This design was run with modified .lib files in place of the original ASAP7 PDK's. Gate delays, capacitances and power were changed (see the excerpt below), so these are not the results of the original ASAP7. The PDK's .lef, .gds and wire RC files are unchanged.

### src/rtl/vid_pkg.sv
// Shared video-path definitions: packer state encoding, start-code prefix and
// the legal output word widths.
package vid_pkg;

   typedef enum logic [1:0] {
      FILL  = 2'd0,
      FLUSH = 2'd1,
      DONE  = 2'd2
   } pack_state_e;

   localparam logic [23:0] START_CODE_PREFIX = 24'h000001;

   localparam int unsigned WORD_BYTES_4 = 4;
   localparam int unsigned WORD_BYTES_8 = 8;

   function automatic bit word_bytes_legal(int unsigned wb);
      return (wb == WORD_BYTES_4) || (wb == WORD_BYTES_8);
   endfunction

endpackage

### src/rtl/vid_startcode_detect.sv
// Tracks the last three bytes of a byte stream and flags the byte that
// follows an MPEG 00 00 01 start-code prefix.
module vid_startcode_detect
   import vid_pkg::*;
(
   input  logic       clk,
   input  logic       rst,
   input  logic       clk_en,
   input  logic       byte_valid,
   input  logic [7:0] byte_in,
   output logic       sc_valid,
   output logic [7:0] sc_code
);

   logic [23:0] hist_q, hist_d;
   logic        flag_q, flag_d;
   logic [7:0]  code_q, code_d;

   always_comb begin
      hist_d = hist_q;
      code_d = code_q;
      flag_d = 1'b0;
      if (byte_valid) begin
         hist_d = {hist_q[15:0], byte_in};
         if (hist_q == START_CODE_PREFIX) begin
            flag_d = 1'b1;
            code_d = byte_in;
         end
      end
   end

   always_ff @(posedge clk) begin
      if (!rst) begin
         hist_q <= 24'hFFFFFF;
         flag_q <= 1'b0;
         code_q <= 8'h00;
      end else if (clk_en) begin
         hist_q <= hist_d;
         flag_q <= flag_d;
         code_q <= code_d;
      end
   end

   assign sc_valid = flag_q && clk_en;
   assign sc_code  = code_q;

endmodule

### src/rtl/vid_word_packer.sv
// Drains the video byte FIFO into big-endian vbuf words, pads and flushes the
// tail at end of stream. Start-code flagging under VID_WORD_PACKER_STARTCODE_EN.
module vid_word_packer
   import vid_pkg::*;
#(
   parameter int unsigned WORD_BYTES = 8,
   parameter logic [7:0]  PAD_BYTE   = 8'h00
) (
   input  logic                    clk,
   input  logic                    rst,
   input  logic                    clk_en,
   input  logic [7:0]              vid_in,
   input  logic                    vid_empty,
   output logic                    vid_rd,
   input  logic                    stream_end_in,
   input  logic                    vbuf_afull,
   output logic [8*WORD_BYTES-1:0] vbuf_out,
   output logic                    vbuf_wr,
   output logic                    stream_end_out,
   output logic                    sc_valid,
   output logic [7:0]              sc_code
);

   localparam int unsigned W  = 8 * WORD_BYTES;
   localparam int unsigned CW = $clog2(WORD_BYTES);
   localparam logic [CW-1:0] LAST_LANE = CW'(WORD_BYTES - 1);

   if (!word_bytes_legal(WORD_BYTES)) begin : g_bad_word_bytes
      $error("vid_word_packer: WORD_BYTES must be 4 or 8");
   end

   pack_state_e   state_q, state_d;
   logic [CW-1:0] byte_cnt_q, byte_cnt_d;
   logic [W-1:0]  word_q, word_d;
   logic [W-1:0]  vbuf_out_q, vbuf_out_d;
   logic          byte_ready_q, end_seen_q, end_seen_d;
   logic          wr_flag_q, wr_flag_d;
   logic          stream_end_q, stream_end_d;
   logic          rd_accepted, end_set, flush_go;

   // FSM: state register
   always_ff @(posedge clk) begin
      if (!rst) begin
         state_q <= FILL;
      end else if (clk_en) begin
         state_q <= state_d;
      end
   end

   // FSM: next state
   always_comb begin
      state_d = state_q;
      case (state_q)
         FILL: begin
            if (end_seen_q) state_d = (byte_cnt_q == '0) ? DONE : FLUSH;
         end
         FLUSH: begin
            if (!vbuf_afull) state_d = DONE;
         end
         DONE:    state_d = DONE;
         default: state_d = FILL;
      endcase
   end

   // FSM: outputs
   always_comb begin
      vid_rd       = rst && clk_en && !vbuf_afull && (state_q == FILL) && !end_seen_q;
      flush_go     = (state_q == FLUSH) && !vbuf_afull;
      // Stream end is reported one cycle after the last word leaves.
      stream_end_d = stream_end_q || (state_q == DONE)
                     || ((state_q == FILL) && (state_d == DONE));
   end

   assign rd_accepted = vid_rd && !vid_empty;
   assign end_set     = stream_end_in && vid_empty && !byte_ready_q && !rd_accepted;
   assign end_seen_d  = end_seen_q || end_set;

   // Lane insertion, word completion and tail padding
   always_comb begin
      word_d     = word_q;
      byte_cnt_d = byte_cnt_q;
      vbuf_out_d = vbuf_out_q;
      wr_flag_d  = 1'b0;
      if (byte_ready_q) begin
         word_d[(int'(WORD_BYTES) - 1 - int'(byte_cnt_q)) * 8 +: 8] = vid_in;
         if (byte_cnt_q == LAST_LANE) begin
            vbuf_out_d = word_d;
            wr_flag_d  = 1'b1;
            byte_cnt_d = '0;
         end else begin
            byte_cnt_d = byte_cnt_q + CW'(1);
         end
      end else if (flush_go) begin
         for (int i = 0; i < int'(WORD_BYTES); i++) begin
            if (i >= int'(byte_cnt_q)) begin
               word_d[(int'(WORD_BYTES) - 1 - i) * 8 +: 8] = PAD_BYTE;
            end
         end
         vbuf_out_d = word_d;
         wr_flag_d  = 1'b1;
         byte_cnt_d = '0;
      end
   end

   always_ff @(posedge clk) begin
      if (!rst) begin
         byte_cnt_q   <= '0;
         word_q       <= '0;
         vbuf_out_q   <= '0;
         byte_ready_q <= 1'b0;
         end_seen_q   <= 1'b0;
         wr_flag_q    <= 1'b0;
         stream_end_q <= 1'b0;
      end else if (clk_en) begin
         byte_cnt_q   <= byte_cnt_d;
         word_q       <= word_d;
         vbuf_out_q   <= vbuf_out_d;
         byte_ready_q <= rd_accepted;
         end_seen_q   <= end_seen_d;
         wr_flag_q    <= wr_flag_d;
         stream_end_q <= stream_end_d;
      end
   end

   assign vbuf_out       = vbuf_out_q;
   assign vbuf_wr        = wr_flag_q && clk_en;
   assign stream_end_out = stream_end_q;

`ifdef VID_WORD_PACKER_STARTCODE_EN
   vid_startcode_detect u_sc_detect (
      .clk        (clk),
      .rst        (rst),
      .clk_en     (clk_en),
      .byte_valid (byte_ready_q),
      .byte_in    (vid_in),
      .sc_valid   (sc_valid),
      .sc_code    (sc_code)
   );
`else
   assign sc_valid = 1'b0;
   assign sc_code  = 8'h00;
`endif

endmodule

### config.mk
export PLATFORM = asap7
export DESIGN_NAME = vid_word_packer
export DESIGN_NICKNAME = d
export VERILOG_FILES = /design/src/rtl/vid_pkg.sv /design/src/rtl/vid_startcode_detect.sv /design/src/rtl/vid_word_packer.sv
export SDC_FILE = /design/constraint.sdc
export NUM_CORES = 1
export LEC_CHECK = 0
export BC_NLDM_LIB_FILES = /design/modified/asap7sc7p5t_AO_RVT_FF_nldm_211120.lib /design/modified/asap7sc7p5t_INVBUF_RVT_FF_nldm_220122.lib /design/modified/asap7sc7p5t_OA_RVT_FF_nldm_211120.lib /design/modified/asap7sc7p5t_SIMPLE_RVT_FF_nldm_211120.lib /design/modified/asap7sc7p5t_SEQ_RVT_FF_nldm_220123.lib
export BUFFER_PORTS_ARGS = -buffer_cell BUFx4_ASAP7_75t_R
export CELL_PAD_IN_SITES_DETAIL_PLACEMENT = 0
export CELL_PAD_IN_SITES_GLOBAL_PLACEMENT = 1
export CORE_ASPECT_RATIO = 1.75
export CORE_MARGIN = 1.2
export CORE_UTILIZATION = 45
export CORNER = BC
export DETAILED_ROUTE_END_ITERATION = 10
export PLACE_DENSITY_LB_ADDON = 0.1
export SLEW_MARGIN = 25
export SYNTH_ARGS = -nofsm -noshare
export SYNTH_HDL_FRONTEND = slang
export SYNTH_SLANG_ARGS = --single-unit
### constraint.sdc
# times in ps, capacitances in fF
create_clock -name clk -period 180 [get_ports clk]
set_input_delay 9 -clock clk [delete_from_list [all_inputs] [get_ports clk]]
set_output_delay 9 -clock clk [all_outputs]
set_load 1 [all_outputs]
### asap7_excerpts/config.mk
# Excerpt of asap7/config.mk
# The design's config.mk overrides what is set with ?=.
export DONT_USE_CELLS          = *x1p*_ASAP7* *xp*_ASAP7*
export DONT_USE_CELLS          += SDF* ICG*
export IO_PLACER_H             ?= M4
export IO_PLACER_V             ?= M5
export MIN_ROUTING_LAYER       ?= M2
export MIN_CLK_ROUTING_LAYER   ?= M4
export MAX_ROUTING_LAYER       ?= M7
### asap7_excerpts/tech.lef
# Excerpt of asap7/lef/asap7_tech_1x_201209.lef
LAYER M1
  TYPE ROUTING ;
  DIRECTION VERTICAL ;
  PITCH 0.036 ;
  WIDTH 0.018 ;
END M1
LAYER M2
  TYPE ROUTING ;
  DIRECTION HORIZONTAL ;
  WIDTH 0.018 ;
  PITCH 0.045 0.036 ;
END M2
LAYER M3
  TYPE ROUTING ;
  DIRECTION VERTICAL ;
  PITCH 0.036 ;
  WIDTH 0.018 ;
END M3
LAYER M4
  TYPE ROUTING ;
  DIRECTION HORIZONTAL ;
  PITCH 0.048 ;
  WIDTH 0.024 ;
END M4
LAYER M5
  TYPE ROUTING ;
  DIRECTION VERTICAL ;
  PITCH 0.048 ;
  WIDTH 0.024 ;
END M5
LAYER M6
  TYPE ROUTING ;
  DIRECTION HORIZONTAL ;
  PITCH 0.064 ;
  WIDTH 0.032 ;
END M6
LAYER M7
  TYPE ROUTING ;
  DIRECTION VERTICAL ;
  PITCH 0.064 ;
  WIDTH 0.032 ;
  TYPE ROUTING ;
  DIRECTION VERTICAL ;
END M7
# Excerpt of asap7/lef/asap7sc7p5t_28_R_1x_220121a.lef
SITE asap7sc7p5t
  CLASS CORE ;
  SIZE 0.054 BY 0.270 ;
END asap7sc7p5t
### asap7_excerpts/setRC.tcl
# Excerpt of asap7/setRC.tcl
# kohm/um and fF/um, for estimates until the routed wires are extracted.
set_layer_rc -layer M2 -resistance 4.62311E-02 -capacitance 1.84542E-01
set_layer_rc -layer M3 -resistance 3.63251E-02 -capacitance 1.53955E-01
set_layer_rc -layer M4 -resistance 2.03083E-02 -capacitance 1.89434E-01
set_layer_rc -layer M5 -resistance 1.93005E-02 -capacitance 1.71593E-01
set_layer_rc -layer M6 -resistance 1.18619E-02 -capacitance 1.76146E-01
set_layer_rc -layer M7 -resistance 1.25311E-02 -capacitance 1.47030E-01
set_wire_rc -signal -resistance 3.23151E-02 -capacitance 1.73323E-01
set_wire_rc -clock -resistance 5.13971E-02 -capacitance 1.44549E-01
### asap7_excerpts/modified/cells.lib
/* modified .lib: these are not the original PDK's values */
/* An excerpt, not the whole library; the values are the modified ones that the flow read. It holds,
   for a selection of cell families, the type with the most instances after synthesis (run 1). Some
   cells of the worst setup path after layout (run 1) are included. Delay tables are given for some
   arcs of that path, cut to the rows and columns near its slews and loads. Further tables are
   examples, with their first few index points only. All files have the units and conditions of the
   first. Other cells, attributes and tables are omitted. */
/* /design/modified/asap7sc7p5t_AO_RVT_FF_nldm_211120.lib (modified) */
library (asap7sc7p5t_AO_RVT_FF_nldm_211120) {
  delay_model : table_lookup;
  capacitive_load_unit (1,ff);
  leakage_power_unit : "1pW";
  time_unit : "1ps";
  voltage_unit : "1V";
  input_threshold_pct_fall : 50;
  input_threshold_pct_rise : 50;
  nom_voltage : 0.77;
  output_threshold_pct_fall : 50;
  output_threshold_pct_rise : 50;
  slew_lower_threshold_pct_fall : 10;
  slew_lower_threshold_pct_rise : 10;
  slew_upper_threshold_pct_fall : 90;
  slew_upper_threshold_pct_rise : 90;
  lu_table_template (delay_template_7x7_x1) {
    variable_1 : input_net_transition;
    variable_2 : total_output_net_capacitance;
  }
  power_lut_template (power_template_7x7_x1) {
    variable_1 : input_transition_time;
    variable_2 : total_output_net_capacitance;
  }
  cell (AO31x2_ASAP7_75t_R) {
    area : 0.23328;
    pin (Y) {
      direction : output;
      function : "(A1 * A2 * A3) + (B)";
      max_capacitance : 92.16;
      timing () {
        related_pin : "A1";
        timing_sense : positive_unate;
        timing_type : combinational;
        cell_rise (delay_template_7x7_x1) {
          index_1 ("5, 10, 20");
          index_2 ("2.88, 5.76, 11.52, 23.04");
          values ( \
            "10.9296, 13.6035, 18.4618, 27.8315", \
            "11.782, 14.4174, 19.2769, 28.6508", \
            "13.297, 15.9714, 20.8336, 30.2086" \
          );
        }
      }
    }
    pin (A1) {
      direction : input;
      capacitance : 0.964556;
      rise_capacitance : 0.951787;
      fall_capacitance : 0.964556;
    }
    pin (A2) {
      direction : input;
      capacitance : 0.902983;
      rise_capacitance : 0.902983;
      fall_capacitance : 0.901703;
    }
    pin (A3) {
      direction : input;
      capacitance : 0.895128;
      rise_capacitance : 0.895128;
      fall_capacitance : 0.893903;
    }
    pin (B) {
      direction : input;
      capacitance : 0.776857;
      rise_capacitance : 0.776857;
      fall_capacitance : 0.776326;
    }
  }
  cell (AOI211x1_ASAP7_75t_R) {
    area : 0.17496;
    leakage_power () {
      value : 31.1267;
    }
    pin (Y) {
      direction : output;
      function : "(!A1 * !B * !C) + (!A2 * !B * !C)";
      max_capacitance : 46.08;
      timing () {
        related_pin : "A1";
        timing_sense : negative_unate;
        timing_type : combinational;
        cell_fall (delay_template_7x7_x1) {
          index_1 ("20, 40");
          index_2 ("0.72, 1.44");
          values ( \
            "8.48626, 10.4275", \
            "10.2864, 12.4116" \
          );
        }
      }
      internal_power () {
        related_pin : "C";
        when : "(!A1 * !A2 * !B)";
        rise_power (power_template_7x7_x1) {
          index_1 ("5, 10");
          index_2 ("0.72, 1.44");
          values ( \
            "0.195205, 0.198608", \
            "0.19085, 0.193162" \
          );
        }
      }
    }
    pin (A1) {
      direction : input;
      capacitance : 0.714301;
      rise_capacitance : 0.707538;
      fall_capacitance : 0.714301;
    }
    pin (A2) {
      direction : input;
      capacitance : 0.77766;
      rise_capacitance : 0.765326;
      fall_capacitance : 0.77766;
    }
    pin (B) {
      direction : input;
      capacitance : 0.760557;
      rise_capacitance : 0.747834;
      fall_capacitance : 0.760557;
    }
    pin (C) {
      direction : input;
      capacitance : 0.82655;
      rise_capacitance : 0.82655;
      fall_capacitance : 0.825263;
    }
  }
}
/* /design/modified/asap7sc7p5t_INVBUF_RVT_FF_nldm_220122.lib (modified) */
library (asap7sc7p5t_INVBUF_RVT_FF_nldm_211120) {
  lu_table_template (delay_template_7x7_x1) {
    variable_1 : input_net_transition;
    variable_2 : total_output_net_capacitance;
  }
  cell (BUFx2_ASAP7_75t_R) {
    area : 0.0729;
    leakage_power () {
      value : 62.6246;
    }
    pin (Y) {
      direction : output;
      function : "A";
      max_capacitance : 92.16;
    }
    pin (A) {
      direction : input;
      capacitance : 0.455863;
      rise_capacitance : 0.455863;
      fall_capacitance : 0.455598;
    }
  }
  cell (BUFx6f_ASAP7_75t_R) {
    area : 0.1458;
    pin (Y) {
      direction : output;
      function : "A";
      max_capacitance : 184.32;
      timing () {
        related_pin : "A";
        timing_sense : positive_unate;
        timing_type : combinational;
        cell_rise (delay_template_7x7_x1) {
          index_1 ("20, 40");
          index_2 ("5.76, 11.52, 23.04");
          values ( \
            "9.01005, 10.5601, 13.4357", \
            "10.8762, 12.4651, 15.3397" \
          );
        }
      }
    }
    pin (A) {
      direction : input;
      capacitance : 1.0532;
      rise_capacitance : 1.0532;
      fall_capacitance : 1.0504;
    }
  }
  cell (INVx1_ASAP7_75t_R) {
    area : 0.04374;
    leakage_power () {
      value : 21.5267;
    }
    pin (Y) {
      direction : output;
      function : "!A";
      max_capacitance : 46.08;
    }
    pin (A) {
      direction : input;
      capacitance : 0.656367;
      rise_capacitance : 0.656331;
      fall_capacitance : 0.656367;
    }
  }
  cell (INVx2_ASAP7_75t_R) {
    area : 0.05832;
    pin (Y) {
      direction : output;
      function : "!A";
      max_capacitance : 92.16;
      timing () {
        related_pin : "A";
        timing_sense : negative_unate;
        timing_type : combinational;
        cell_rise (delay_template_7x7_x1) {
          index_1 ("10, 20, 40");
          index_2 ("2.88, 5.76");
          values ( \
            "5.20285, 7.52154", \
            "6.87037, 9.66173", \
            "9.12017, 12.9077" \
          );
        }
      }
    }
    pin (A) {
      direction : input;
      capacitance : 1.26763;
      rise_capacitance : 1.26671;
      fall_capacitance : 1.26763;
    }
  }
}
/* /design/modified/asap7sc7p5t_OA_RVT_FF_nldm_211120.lib (modified) */
library (asap7sc7p5t_OA_RVT_FF_nldm_211120) {
  lu_table_template (delay_template_7x7_x1) {
    variable_1 : input_net_transition;
    variable_2 : total_output_net_capacitance;
  }
  power_lut_template (power_template_7x7_x1) {
    variable_1 : input_transition_time;
    variable_2 : total_output_net_capacitance;
  }
  cell (OA21x2_ASAP7_75t_R) {
    area : 0.10206;
    leakage_power () {
      value : 69.8519;
    }
    pin (Y) {
      direction : output;
      function : "(A1 * B) + (A2 * B)";
      max_capacitance : 92.16;
      timing () {
        related_pin : "A1";
        timing_sense : positive_unate;
        timing_type : combinational;
        cell_rise (delay_template_7x7_x1) {
          index_1 ("5, 10");
          index_2 ("1.44, 2.88, 5.76");
          values ( \
            "9.94146, 11.55, 14.3052", \
            "10.8704, 12.4793, 15.2324" \
          );
        }
      }
      internal_power () {
        related_pin : "B";
        when : "(!A1 * A2)";
        rise_power (power_template_7x7_x1) {
          index_1 ("5, 10, 20");
          index_2 ("1.44, 2.88, 5.76");
          values ( \
            "0.256476, 0.268345, 0.281571", \
            "0.249507, 0.260588, 0.274517", \
            "0.243889, 0.251819, 0.256703" \
          );
        }
      }
    }
    pin (A1) {
      direction : input;
      capacitance : 0.488502;
      rise_capacitance : 0.481995;
      fall_capacitance : 0.488502;
    }
    pin (A2) {
      direction : input;
      capacitance : 0.512307;
      rise_capacitance : 0.512307;
      fall_capacitance : 0.512253;
    }
    pin (B) {
      direction : input;
      capacitance : 0.502694;
      rise_capacitance : 0.502694;
      fall_capacitance : 0.497109;
    }
  }
}
/* /design/modified/asap7sc7p5t_SIMPLE_RVT_FF_nldm_211120.lib (modified) */
library (asap7sc7p5t_SIMPLE_RVT_FF_nldm_250407) {
  lu_table_template (delay_template_7x7) {
    variable_1 : input_net_transition;
    variable_2 : total_output_net_capacitance;
  }
  cell (AND2x2_ASAP7_75t_R) {
    area : 0.08748;
    cell_leakage_power : 61.231;
    leakage_power () {
      value : 61.231;
    }
    pin (Y) {
      direction : output;
      function : "(A * B)";
      max_capacitance : 92.16;
      timing () {
        related_pin : "B";
        timing_sense : positive_unate;
        timing_type : combinational;
        cell_rise (delay_template_7x7) {
          index_1 ("10, 20, 40");
          index_2 ("2.88, 5.76, 11.52");
          values ( \
            "16.1019, 19.8703, 26.7649", \
            "18.4207, 22.2069, 29.0919", \
            "21.5322, 25.3625, 32.3549" \
          );
        }
      }
    }
    pin (A) {
      direction : input;
      capacitance : 0.565527;
      rise_capacitance : 0.565527;
      fall_capacitance : 0.554236;
    }
    pin (B) {
      direction : input;
      capacitance : 0.577011;
      rise_capacitance : 0.576139;
      fall_capacitance : 0.577011;
    }
  }
  cell (NAND2x1_ASAP7_75t_R) {
    area : 0.08748;
    cell_leakage_power : 86.1669;
    leakage_power () {
      value : 86.1669;
    }
    pin (Y) {
      direction : output;
      function : "(!A) + (!B)";
      max_capacitance : 46.08;
      timing () {
        related_pin : "A";
        timing_sense : negative_unate;
        timing_type : combinational;
        cell_rise (delay_template_7x7) {
          index_1 ("5, 10, 20");
          index_2 ("0.72, 1.44, 2.88");
          values ( \
            "7.75494, 9.7572, 13.6493", \
            "9.39398, 11.4082, 15.3268", \
            "12.2943, 14.6909, 18.764" \
          );
        }
      }
    }
    pin (A) {
      direction : input;
      capacitance : 1.10056;
      rise_capacitance : 1.10056;
      fall_capacitance : 1.06622;
    }
    pin (B) {
      direction : input;
      capacitance : 1.10216;
      rise_capacitance : 1.10052;
      fall_capacitance : 1.10216;
    }
  }
  cell (NOR2x1_ASAP7_75t_R) {
    area : 0.08748;
    cell_leakage_power : 36.6983;
    leakage_power () {
      value : 36.6983;
    }
    pin (Y) {
      direction : output;
      function : "(!A * !B)";
      max_capacitance : 46.08;
      timing () {
        related_pin : "A";
        timing_sense : negative_unate;
        timing_type : combinational;
        cell_rise (delay_template_7x7) {
          index_1 ("5, 10, 20");
          index_2 ("0.72, 1.44");
          values ( \
            "3.91273, 5.00209", \
            "4.61554, 5.73967", \
            "5.52098, 6.86126" \
          );
        }
      }
    }
    pin (A) {
      direction : input;
      capacitance : 0.893341;
      rise_capacitance : 0.863255;
      fall_capacitance : 0.893341;
    }
    pin (B) {
      direction : input;
      capacitance : 0.905436;
      rise_capacitance : 0.905436;
      fall_capacitance : 0.903829;
    }
  }
  cell (OR3x1_ASAP7_75t_R) {
    area : 0.08748;
    cell_leakage_power : 93.1926;
    leakage_power () {
      value : 93.1926;
    }
    pin (Y) {
      direction : output;
      function : "(A) + (B) + (C)";
      max_capacitance : 46.08;
      timing () {
        related_pin : "A";
        timing_sense : positive_unate;
        timing_type : combinational;
        cell_rise (delay_template_7x7) {
          index_1 ("5, 10");
          index_2 ("0.72, 1.44, 2.88");
          values ( \
            "5.5919, 6.75702, 8.94085", \
            "6.37963, 7.54622, 9.73426" \
          );
        }
      }
    }
    pin (A) {
      direction : input;
      capacitance : 0.673306;
      rise_capacitance : 0.673306;
      fall_capacitance : 0.672041;
    }
    pin (B) {
      direction : input;
      capacitance : 0.631583;
      rise_capacitance : 0.619504;
      fall_capacitance : 0.631583;
    }
    pin (C) {
      direction : input;
      capacitance : 0.665656;
      rise_capacitance : 0.652158;
      fall_capacitance : 0.665656;
    }
  }
  cell (TIELOx1_ASAP7_75t_R) {
    area : 0.04374;
    cell_leakage_power : 1.35167;
    leakage_power () {
      value : 1.35167;
    }
    pin (L) {
      direction : output;
      function : "0";
    }
  }
}
/* /design/modified/asap7sc7p5t_SEQ_RVT_FF_nldm_220123.lib (modified) */
library (asap7sc7p5t_SEQ_RVT_FF_nldm_220123) {
  lu_table_template (delay_template_7x7) {
    variable_1 : input_net_transition;
    variable_2 : total_output_net_capacitance;
  }
  power_lut_template (passive_power_template_7x1) {
    variable_1 : input_transition_time;
  }
  cell (DFFHQNx1_ASAP7_75t_R) {
    area : 0.2916;
    leakage_power () {
      value : 103.982;
    }
    pin (QN) {
      direction : output;
      function : "IQN";
      max_capacitance : 46.08;
      timing () {
        related_pin : "CLK";
        timing_sense : non_unate;
        timing_type : rising_edge;
        cell_fall (delay_template_7x7) {
          index_1 ("5, 10, 20");
          index_2 ("5.76, 11.52");
          values ( \
            "46.8957, 60.6389", \
            "48.3172, 62.0467", \
            "50.8401, 64.5978" \
          );
        }
      }
    }
    pin (CLK) {
      direction : input;
      capacitance : 0.495909;
      rise_capacitance : 0.491577;
      fall_capacitance : 0.495909;
      internal_power () {
        when : "(!D * !QN)";
        fall_power (passive_power_template_7x1) {
          index_1 ("5, 10");
          values ( \
            "0.744537, 0.738527" \
          );
        }
      }
    }
    pin (D) {
      direction : input;
      capacitance : 0.590282;
      rise_capacitance : 0.590282;
      fall_capacitance : 0.588293;
    }
    ff (IQN,IQNN) {
      clocked_on : "CLK";
      next_state : "!D";
    }
  }
}
Results with the modified .lib:
# The excerpt's cells in the synthesized netlist (run 1)
# cell_type count area_um2
set synth_cell_usage {}
lappend synth_cell_usage {DFFHQNx1 129 37.616}
lappend synth_cell_usage {INVx1 100 4.374}
lappend synth_cell_usage {OA21x2 69 7.042}
lappend synth_cell_usage {BUFx2 68 4.957}
lappend synth_cell_usage {AOI211x1 47 8.223}
lappend synth_cell_usage {AND2x2 19 1.662}
lappend synth_cell_usage {NAND2x1 12 1.050}
lappend synth_cell_usage {BUFx6f 10 1.458}
lappend synth_cell_usage {OR3x1 10 0.875}
lappend synth_cell_usage {NOR2x1 4 0.350}
lappend synth_cell_usage {AO31x2 2 0.467}
lappend synth_cell_usage {INVx2 2 0.117}
lappend synth_cell_usage {TIELOx1 1 0.044}
lappend synth_cell_usage {{other types (22)} 216 26.638}
lappend synth_cell_usage {total 689 94.872}

# Cell delays on the worst setup path of the routed design (run 1)
# With extracted wires. A load is pins plus wire; the timer also models wire resistance, so a delay can differ from the table's value at that load.
dict set report layout_launch {
  path_type {register to register}
  launch_clk_at_ps 29.2
}
# cell_type pins edge_in_out input_wire_delay_ps input_transition_ps output_load_fF arc_delay_ps t_out_ps
set layout_arcs {}
lappend layout_arcs {DFFHQNx1 {CLK -> QN} {rise -> fall} 0.0 5.7 6.24 47.9 77.0}
lappend layout_arcs {INVx2 {A -> Y} {fall -> rise} 0.8 38.9 2.94 9.0 86.8}
lappend layout_arcs {AO31x2 {A1 -> Y} {rise -> rise} 0.1 11.1 8.61 15.9 102.8}
lappend layout_arcs {AND2x2 {B -> Y} {rise -> rise} 2.6 21.5 11.22 27.1 132.5}
lappend layout_arcs {BUFx6f {A -> Y} {rise -> rise} 4.0 36.8 19.79 11.5 148.0}
lappend layout_arcs {AOI211x1 {A1 -> Y} {rise -> fall} 6.7 24.3 0.74 8.9 163.5}
dict set report layout_path_end {
  arrival_ps 163.6
  required_ps 201.6
  setup_slack_ps 38.0
}

Results with the modified .lib:
==> impl_results.md, run 1 <==
- GP Congestion: 0.543
- Diodes inserted: 0
- Core footprint: 206 um2
- Root Buffer: BUFx4
- WP data required: 202 ps
- DIE HEIGHT: 21.6 um
- H-tree Lvls: 4
- Initial core utilization: 0.460
- Num CTS Buffers: 17
- Worst IR Drop VDD: 15,500 uV
- DRC: 0
- DR vias: 6,438
- First-pass GRT wire length: 3280 um
- Total negative slack: 0 ps
- HP Class: in2reg
- Max frequency: 7040 MHz
- Synth Warn #: 1
- Per-cell routed wire length: 2.36 um
- Cells after Synth: 689
- Clock period minus worst slack: 142 ps
- Die width: 13.4 um
- Share of layout cells above drive strength 1: 0.406
- Register-to-Register Path Depth: 5
- Post-Route WL: 2100 um
- Design Power: 2.66 mW
- Hold Path Stages: 4
- Actual slew at the worst max-slew pin: 109 ps
- Setup crit end kind: flip-flop
- Final Cell Area: 108 um2
- Sink Count: 129
- Clock-pin slew on the worst setup and hold paths: 6 ps
- Hold Vio Cnt, Final: 0
- Ys flop type: DFFHQNx1
- Ratio of final minimum period to clock period: 0.789
- Half-perimeter wire length after placement: 1460 um
- Crit-path max FO: 22
- IO Port Bufs: 80
- Clock buffer depth: 2
- Worst Skew: 2.14 ps
- Post-cts resize count: 0
- Antenna-violating nets left: 0
- # rows: 70
- Clock Latency Late Sink: 29 ps
- Synth unique cells: 35
- Iteration-0 DRC Markers: 117
- Drt via density: 7.23
- Post-Place Cell Area: 101 um2
- Total track usage: 0.0894
- Pwr per Cell Area: 24,500 mW/mm2
- Synth Register Bits: 129
- Gr ovfl total: 0
- 1st-pass router iterations: 4
- Vias in the first global route: 6,187
- Total die area: 289 um2
- Number of fillers in the final layout: 1,060
- CTS tree: built
- Reg2Reg Setup Slack: 38 ps
- Layout Nets: 752
- MaxCap Viol Count: 0
- Critical path class: reg2reg
- Unrepaired setup endpoints after global routing: no
- Largest net degree at the start of global routing: 53
- Startpoint types: flip-flop
- Seq. cell area: 37.6 um2
- Slew headroom: 0.661
- Status: completed
- Post-synthesis average cell area: 0.138 um2
- Asr flop ratio synth: 0
- Sequential-to-total area share from yosys stat: 0.396
- Post-synthesis cell area: 94.9 um2
- Static leakage: 47.1 nW
- Multi-input logic area: 44.3 um2
- Slew Viols, Final: 0
- Area Growth Syn to Fin: 14.2%
- WHS: 1.39 ps
- # IOs: 90
- # setup viols final: 0
- WP data arrival: 164 ps
==> where the power goes <==
part           switching [mW]  internal (mW)  total [mW]
clock                   0.455          0.866        1.32
combinational          0.0956         0.0791       0.175
sequential             0.0111           1.15        1.16
==> what timing repair did <==
action / CTS / global route
hold endpoints to repair: 18 / 0
hold buffers: 20 / 0
setup buffers: 0 / 0
==> worst max-delay path, cell delays in order, from the launching register on <==
cell and delay, ps:
DFFHQNx1 48, INVx2 9, AO31x2 16, AND2x2 27, BUFx6f 12, AOI211x1 9
==> cells by family (layout without fill, tap and decap cells) <==
logic type             count (synthesis)  in the layout  synth area share
AOI/OAI and AO/OA                    276            276             0.377
buffers and inverters                199            253             0.136
DFF                                  129            129             0.396
other                                  1              9          0.000461
and+or+nand+nor                       84             84            0.0904
==> area by class of cell <==
class | count | area share
clock buffer | 24 | 0.0482
clock inverter | 8 | 0.00646
inverter | 102 | 0.0414
multi-input combinational | 360 | 0.409
sequential | 129 | 0.347
tap | 140 | 0.0377
tie | 9 | 0.00363
timing repair buffer | 119 | 0.106
==> registers in the layout, summed over array words and instances (netlist names) <==
register,cells
state_q,2
vbuf_out,64
byte_ready_q,1
end_seen_q,1
byte_cnt_q,3
word_q,56
wr_flag_q,1
stream_end_out,1
==> per-stage QoR <==
stage	setup WS [ps]	std cells	utilization
2_1_floorplan	47.0	697	-
3_3_place_gp	43.7	839	0.490
3_5_place_dp	42.6	839	0.490
4_1_cts	42.3	891	0.526
5_1_grt	35.9	891	0.526
6_report	38.0	891	0.526
==> cells in the mapped netlist (2+ instances only) <==
library cell  instances  area, um2
DFFHQNx1            129       37.6
AO21x1               31       2.71
OA31x2                3      0.656
OA21x2               69       7.04
OR4x1                 9      0.919
AO31x2                2      0.467
OA211x2              25       2.92
AOI21x1              10       1.17
BUFx6f               10       1.46
INVx2                 2      0.117
INVx1               100       4.37
AND4x1                5      0.510
OAI22x1              47       6.85
AOI211x1             47       8.22
AND2x2               19       1.66
AO32x1               17       1.98
BUFx3                13       1.14
OR3x1                10      0.875
BUFx2                68       4.96
NAND2x1              12       1.05
NOR2x1                4      0.350
AND3x1                7      0.612
BUFx4f                5      0.583
OR5x1                 8      0.933
OR2x2                 3      0.262
AND3x4                2      0.408
OA22x2               24       3.50
==> placed cells by master, fill, tap and decap left out, types with 2 or more instances in the layout <==
cell type	count
DFFHQNx1	129
INVx1	100
BUFx4	82
OA21x2	69
AOI211x1	47
OAI22x1	47
AO21x1	31
OA211x2	25
OA22x2	24
BUFx2	20
AND2x2	19
AO32x1	17
BUFx10	16
BUFx3	15
NAND2x1	12
OR3x1	10
AOI21x1	10
OR4x1	9
TIELOx1	9
OR5x1	8
AND3x1	7
AND4x1	5
BUFx16f	5
BUFx6f	5
INVx2	4
NOR2x1	4
INVx5	4
OA31x2	3
OR2x2	3
AO31x2	2
AND3x4	2
INVx4	2
==> metal layers <==
layer | GRT usage | wire (um) | vias up
M1 | - | - | 2501
M2 | 0.181 | 779 | 3591
M3 | 0.195 | 1130 | 287
M4 | 0.0267 | 129 | 59
M5 | 0.0283 | 68 | 0
M6 | 0 | 0 | 0
M7 | 0 | 0 | -
==> worst paths after layout <==
kind / endpoint / startpoint
worst min-delay path: vbuf_out[6] / vid_in[6]
worst min register to register: vbuf_out[43] / vbuf_out[43]
worst max-delay path: word_q[29] / state_q[0]
worst max register to register: word_q[29] / state_q[0]
Power figures use the tool's default switching activity.
==> run 2: changes to the inputs <==
Settings changed: CORE_UTILIZATION 45 to 42.
Clock period 180 ps to 121 ps, I/O delays scaled along.
Results with the modified .lib:
==> impl_results.md, run 2 (synthesis gave the netlist of run 1 again) <==
- Num CTS Buffers: 17 (unchanged)
- Share of layout cells above drive strength 1: 0.439 (+0.0333)
- Actual slew at the worst max-slew pin: 97.4 ps (-11.1 ps)
- Root Buffer: BUFx4
- Max frequency: 8320 MHz (+18%)
- Worst Skew: 1.91 ps (-0.233 ps)
- CTS tree: built
- Initial core utilization: 0.426 (-0.0337)
- Total track usage: 0.0880 (-0.00133)
- Clock Latency Late Sink: 29 ps (about the same)
- CP most frequent cell: BUFx3
- Pwr per Cell Area: 34,700 mW/mm2 (+42%)
- Crit path buffers/inverters: 3 (+1)
- Worst IR Drop VDD: 14,800 uV (-4.1%)
- Layout Nets: 793 (+5.5%)
- Total die area: 307 um2 (+6.1%)
- Iteration-0 DRC Markers: 92 (-21%)
- Die width: 13.8 um (+2.9%)
- Commonest non-fill, non-tap cell in the layout: DFFHQNx1
- Total negative slack: 0 ps (unchanged)
- CP max-delay cell: DFFHQNx1
- Diodes inserted: 0 (unchanged)
- # IOs: 90 (unchanged)
- WP data required: 143 ps (-59 ps)
- DRC: 0 (unchanged)
- Slew headroom: 0.696 (+0.0348)
- # setup viols final: 0 (unchanged)
- Gr ovfl total: 0 (unchanged)
- Drt via density: 7.11 (-1.6%)
- IO Port Bufs: 80 (unchanged)
- Startpoint types: flip-flop
- Post-Route WL: 2230 um (+5.9%)
- Area Growth Syn to Fin: 18.8%
- Critical path class: reg2reg
- Number of fillers in the final layout: 1,185 (+12%)
- 1st-pass router iterations: 3 (-1)
- DR vias: 6,666 (+3.5%)
- Status: completed
- Core footprint: 222 um2 (+7.9%)
- Utilization after layout: 0.507 (-0.0190)
- DIE HEIGHT: 22.3 um (+3.1%)
- CP peak stage delay: 38 ps (-10 ps)
- HP Class: in2reg
- Largest register FFs: 64 (unchanged)
- H-tree Lvls: 4 (unchanged)
- Unrepaired setup endpoints after global routing: yes
- Slew Viols, Final: 0 (unchanged)
- Critical path's top delay family: flip-flops
- Crit path cell chain: INVx1 > BUFx3 > BUFx3 > NAND2x1 > OA22x2 > AOI211x1
- GP Congestion: 0.559 (+2.9%)
- Setup crit end kind: flip-flop
- Hold Vio Cnt, Final: 0 (unchanged)
- Largest net degree at the start of global routing: 42 (-21%)
- MaxCap Viol Count: 0 (unchanged)
- Sink Count: 129 (unchanged)
- # rows: 73 (+4.3%)
- Half-perimeter wire length after placement: 1580 um (+8.3%)
- Static leakage: 51.2 nW (+8.6%)
- Placed insts: 868 (+3.5%)
- Most frequent cells in the layout: DFFHQNx1, INVx1, BUFx4
- WP data arrival: 142 ps (-22 ps)
- Clock-pin slew on the worst setup and hold paths: 6 ps (about the same)
- Per-cell routed wire length: 2.37 um (+0.59%)
- WHS: 1.68 ps (+0.285 ps)
- Clock period minus worst slack: 120 ps (-21.9 ps)
- First-pass GRT wire length: 3450 um (+5.1%)
- Antenna-violating nets left: 0 (unchanged)
- Clock buffer depth: 2 (unchanged)
- Crit-path max FO: 11 (-50%)
- Post-Layout Cell Count: 938 (+5.3%)
- Vias in the first global route: 6,353 (+2.7%)
- Ratio of final minimum period to clock period: 0.993 (+0.204)
-- run 2: report_power, final --
part	total (mW)	switching, mW	internal [mW]
clock network	1.89	0.635	1.25
registers	1.73	0.0138	1.72
logic	0.296	0.152	0.144
-- run 2: timing repair --
action	CTS	global route
endpoints found under the hold margin	24	1
setup endpoints to repair	1	34
gates resized for setup	1	2
hold buffers	27	1
setup buffers	3	7
pin swaps	1	11
gates cloned	0	0
-- run 2: area by class of cell --
class | instances | area (um2) | area share
Inverter | 102 | 4.49 | 0.0399
Timing Repair Buffer | 160 | 15.9 | 0.141
Multi-Input combinational cell | 360 | 44.3 | 0.394
Tap cell | 146 | 4.26 | 0.0378
Clock inverter | 6 | 0.452 | 0.00401
Sequential cell | 129 | 37.6 | 0.334
Tie cell | 9 | 0.394 | 0.00349
Clock buffer | 26 | 5.21 | 0.0462
-- run 2: stage by stage --
stage | power (mW) | instance area [um2] | setup slack, ps
2_1_floorplan | 1.99 | 95.3 | -5.69
3_3_place_gp | 2.02 | 104 | 3.66
3_5_place_dp | 2.02 | 104 | 4.53
4_1_cts | 3.93 | 112 | 0.384
5_1_grt | 4.00 | 113 | -3.35
6_report | 3.91 | 113 | 0.845
-- run 2: per-layer routing --
layer,share of wire,global-route usage,vias up,wire [um]
M5,0.021,0.0227,0,46
M7,0,0,-,0
M1,-,-,2582,-
M2,0.36,0.174,3726,794
M4,0.066,0.0269,48,146
M6,0,0,0,0
M3,0.56,0.200,310,1240
-- run 2: worst paths after layout --
check | slack [ps] | start | cells past startpoint | endpoint
worst max-delay path | 0.8 | byte_ready_q | 6 | word_q[23]
worst min register to register | 29 | vbuf_out[44] | 1 | vbuf_out[44]
worst min-delay path | 2 | vid_in[5] | 5 | vbuf_out[5]
worst max register to register | 0.8 | byte_ready_q | 6 | word_q[23]
-- run 2: tightest hold or removal path, stage by stage --
cell,delay [ps]
BUFx4,9
INVx1,5
OR5x1,8
AO21x1,7
AOI21x1,3
==> run 3: changes to the inputs <==
Settings changed: CORE_ASPECT_RATIO 1.75 to 1.4.
Results with the modified .lib:
==> impl_results.md, run 3 (synthesis gave the netlist of run 1 again) <==
- DR WL M4: 140 um (-4.1%)
- Seq. cell area: 37.6 um2 (unchanged)
- Num CTS Buffers: 17 (unchanged)
- M2 wire length: 842 um (+6.0%)
- Slew headroom: 0.819 (+0.124)
- Slew Viols, Final: 0 (unchanged)
- Layout Nets: 796 (+0.38%)
- Critical R2R Launch: byte_ready_q
- Multi-input logic area: 44.4 um2 (+0.23%)
- Clock period minus worst slack: 121 ps (+0.755 ps)
- Critical path class: reg2reg
- Ratio of final minimum period to clock period: 0.999 (+0.00624)
- HP Class: in2reg
- DIE HEIGHT: 20.2 um (-9.4%)
- MaxCap Viol Count: 0 (unchanged)
- Worst Skew: 2.10 ps (+0.193 ps)
- WP data arrival: 143 ps (about the same)
- Grt M3 use: 0.191 (-0.00904)
- Iteration-0 DRC Markers: 103 (+12%)
- Half-perimeter wire length after placement: 1510 um (-4.3%)
- WHS: 1.34 ps (-0.342 ps)
- # IOs: 90 (unchanged)
- Total track usage: 0.0886 (+0.000542)
- H-tree Lvls: 4 (unchanged)
- Hold Path Stages: 4 (-1)
- 1st-pass router iterations: 4 (+1)
- Grt M4 use: 0.0238 (-0.00314)
- Largest register FFs: 64 (unchanged)
- Static leakage: 52.0 nW (+1.7%)
- Largest net degree at the start of global routing: 52 (+24%)
- Crit-path max FO: 18 (+7)
- IO Port Bufs: 80 (unchanged)
- Startpoint types: flip-flop
- First-pass GRT wire length: 3410 um (-1.1%)
- Clock Latency Late Sink: 29 ps (about the same)
- Initial core utilization: 0.428 (+0.00132)
- # rows: 65 (-11%)
- Vias in the first global route: 6,301 (-0.82%)
- Status: completed
- Most frequent cells in the layout: DFFHQNx1, INVx1, BUFx4
- Core footprint: 222 um2 (-0.31%)
- Register-to-Register Path Depth: 6 (unchanged)
- Most used routing layer in global routing: M2
- Clock buffer depth: 2 (unchanged)
- DRC: 0 (unchanged)
- # setup viols final: 0 (unchanged)
- Area Growth Syn to Fin: 18.7% (about the same)
- Share of layout cells above drive strength 1: 0.442 (+0.00267)
- Unrepaired setup endpoints after global routing: yes
- Root Buffer: BUFx4
- Setup crit end kind: flip-flop
- Clock-pin slew on the worst setup and hold paths: 6 ps (about the same)
- M2 Use GR: 0.191 (+0.0167)
- Placed insts: 857 (-1.3%)
- Gr ovfl total: 0 (unchanged)
- Total die area: 305 um2 (-0.59%)
- Commonest non-fill, non-tap cell in the layout: DFFHQNx1
- GP Congestion: 0.542 (-3.0%)
- WP data required: 143 ps (about the same)
- CTS tree: built
- Post-Route WL: 2200 um (-1.4%)
- Post-Place Cell Area: 104 um2 (-0.14%)
- Post-Layout Cell Count: 924 (-1.5%)
- Actual slew at the worst max-slew pin: 57.8 ps (-39.5 ps)
- Per-cell routed wire length: 2.38 um (+0.10%)
- Final Cell Area: 113 um2 (about the same)
- Worst IR Drop VDD: 11,100 uV (-25%)
- Sink Count: 129 (unchanged)
- Hold wc startpoint: clk_en
- DR vias: 6,679 (+0.20%)
- Reg2Reg Setup Slack: 0.09 ps (about the same)
- Diodes inserted: 0 (unchanged)
- Pwr per Cell Area: 35,300 mW/mm2 (+1.6%)
- Die width: 15.1 um (+9.7%)
- M3 WL post-DR: 1160 um (-6.6%)
- Capture point of the worst reg-to-reg path: word_q[23]
- Hold EP: byte_ready_q
- Number of fillers in the final layout: 1,202 (+1.4%)
- Max frequency: 8270 MHz (-0.62%)
- Drt via density: 7.23 (+1.7%)
- Hold Vio Cnt, Final: 0 (unchanged)
- Antenna-violating nets left: 0 (unchanged)
-- run 3: changes by cell type in the layout (fill, tap and decap cells not counted), sizes merged --
| cell | delta |
|---|---|
| INV | +2 |
-- run 3: how the worst max path moves through the flow --
stage,start,to,slack (ps),depth (start not counted)
3_3_place_gp,byte_cnt_q[2],vbuf_out[49],3,7
3_5_place_dp,byte_cnt_q[1],word_q[13],2,5
2_1_floorplan,byte_cnt_q[1],word_q[40],-6,6
5_1_grt,state_q[1],vid_rd,-3,4
4_1_cts,state_q[1],vid_rd,0.3,4
6_report,byte_ready_q,word_q[23],0.09,6
-- run 3: worst max-delay path, stage by stage (launching register included) --
cell      delay [ps]
DFFHQNx1          38
INVx1              7
BUFx6f             8
BUFx6f            10
NAND2x1           21
OA22x2            16
AOI211x1           8
-- run 3: power breakdown --
part / total (mW) / internal (mW) / switching [mW] / leakage, nW
Sequential: 1.73 / 1.71 / 0.0137 / 14.7
Combinational: 0.292 / 0.139 / 0.153 / 33.4
Clock: 1.96 / 1.27 / 0.687 / 3.93
-- run 3: through the flow --
step / power [mW] / setup TNS (ps) / setup slack [ps] / utilization
floorplan: 1.99 / -61.6 / -5.69 / -
global placement: 2.03 / 0 / 2.64 / 0.468
detailed placement: 2.03 / 0 / 1.56 / 0.468
CTS: 3.99 / 0 / 0.338 / 0.504
global route: 4.05 / -3.96 / -3.08 / 0.508
finish: 3.98 / 0 / 0.0902 / 0.508
-- run 3: cell type report --
cell class,count,share of cell area
tap,130,0.0336
tie,9,0.00349
clock buffer,23,0.0454
timing repair buffer,163,0.143
multi-input combinational,360,0.394
clock inverter,8,0.00634
inverter,102,0.0399
sequential,129,0.334
-- run 3: metal layers --
| metal | part of all wire | up-vias |
|---|---|---|
| M1 | - | 2587 |
| M2 | 0.38 | 3671 |
| M3 | 0.53 | 358 |
| M4 | 0.064 | 63 |
| M5 | 0.025 | 0 |
| M6 | 0 | 0 |
| M7 | 0 | - |
-- run 3: what timing repair did --
item	4_1_cts	5_1_grt
hold endpoints to repair	25	0
setup endpoints to repair	1	15
hold buffers	26	0
setup buffers	3	7
resized for setup	1	3
pin swaps	1	1
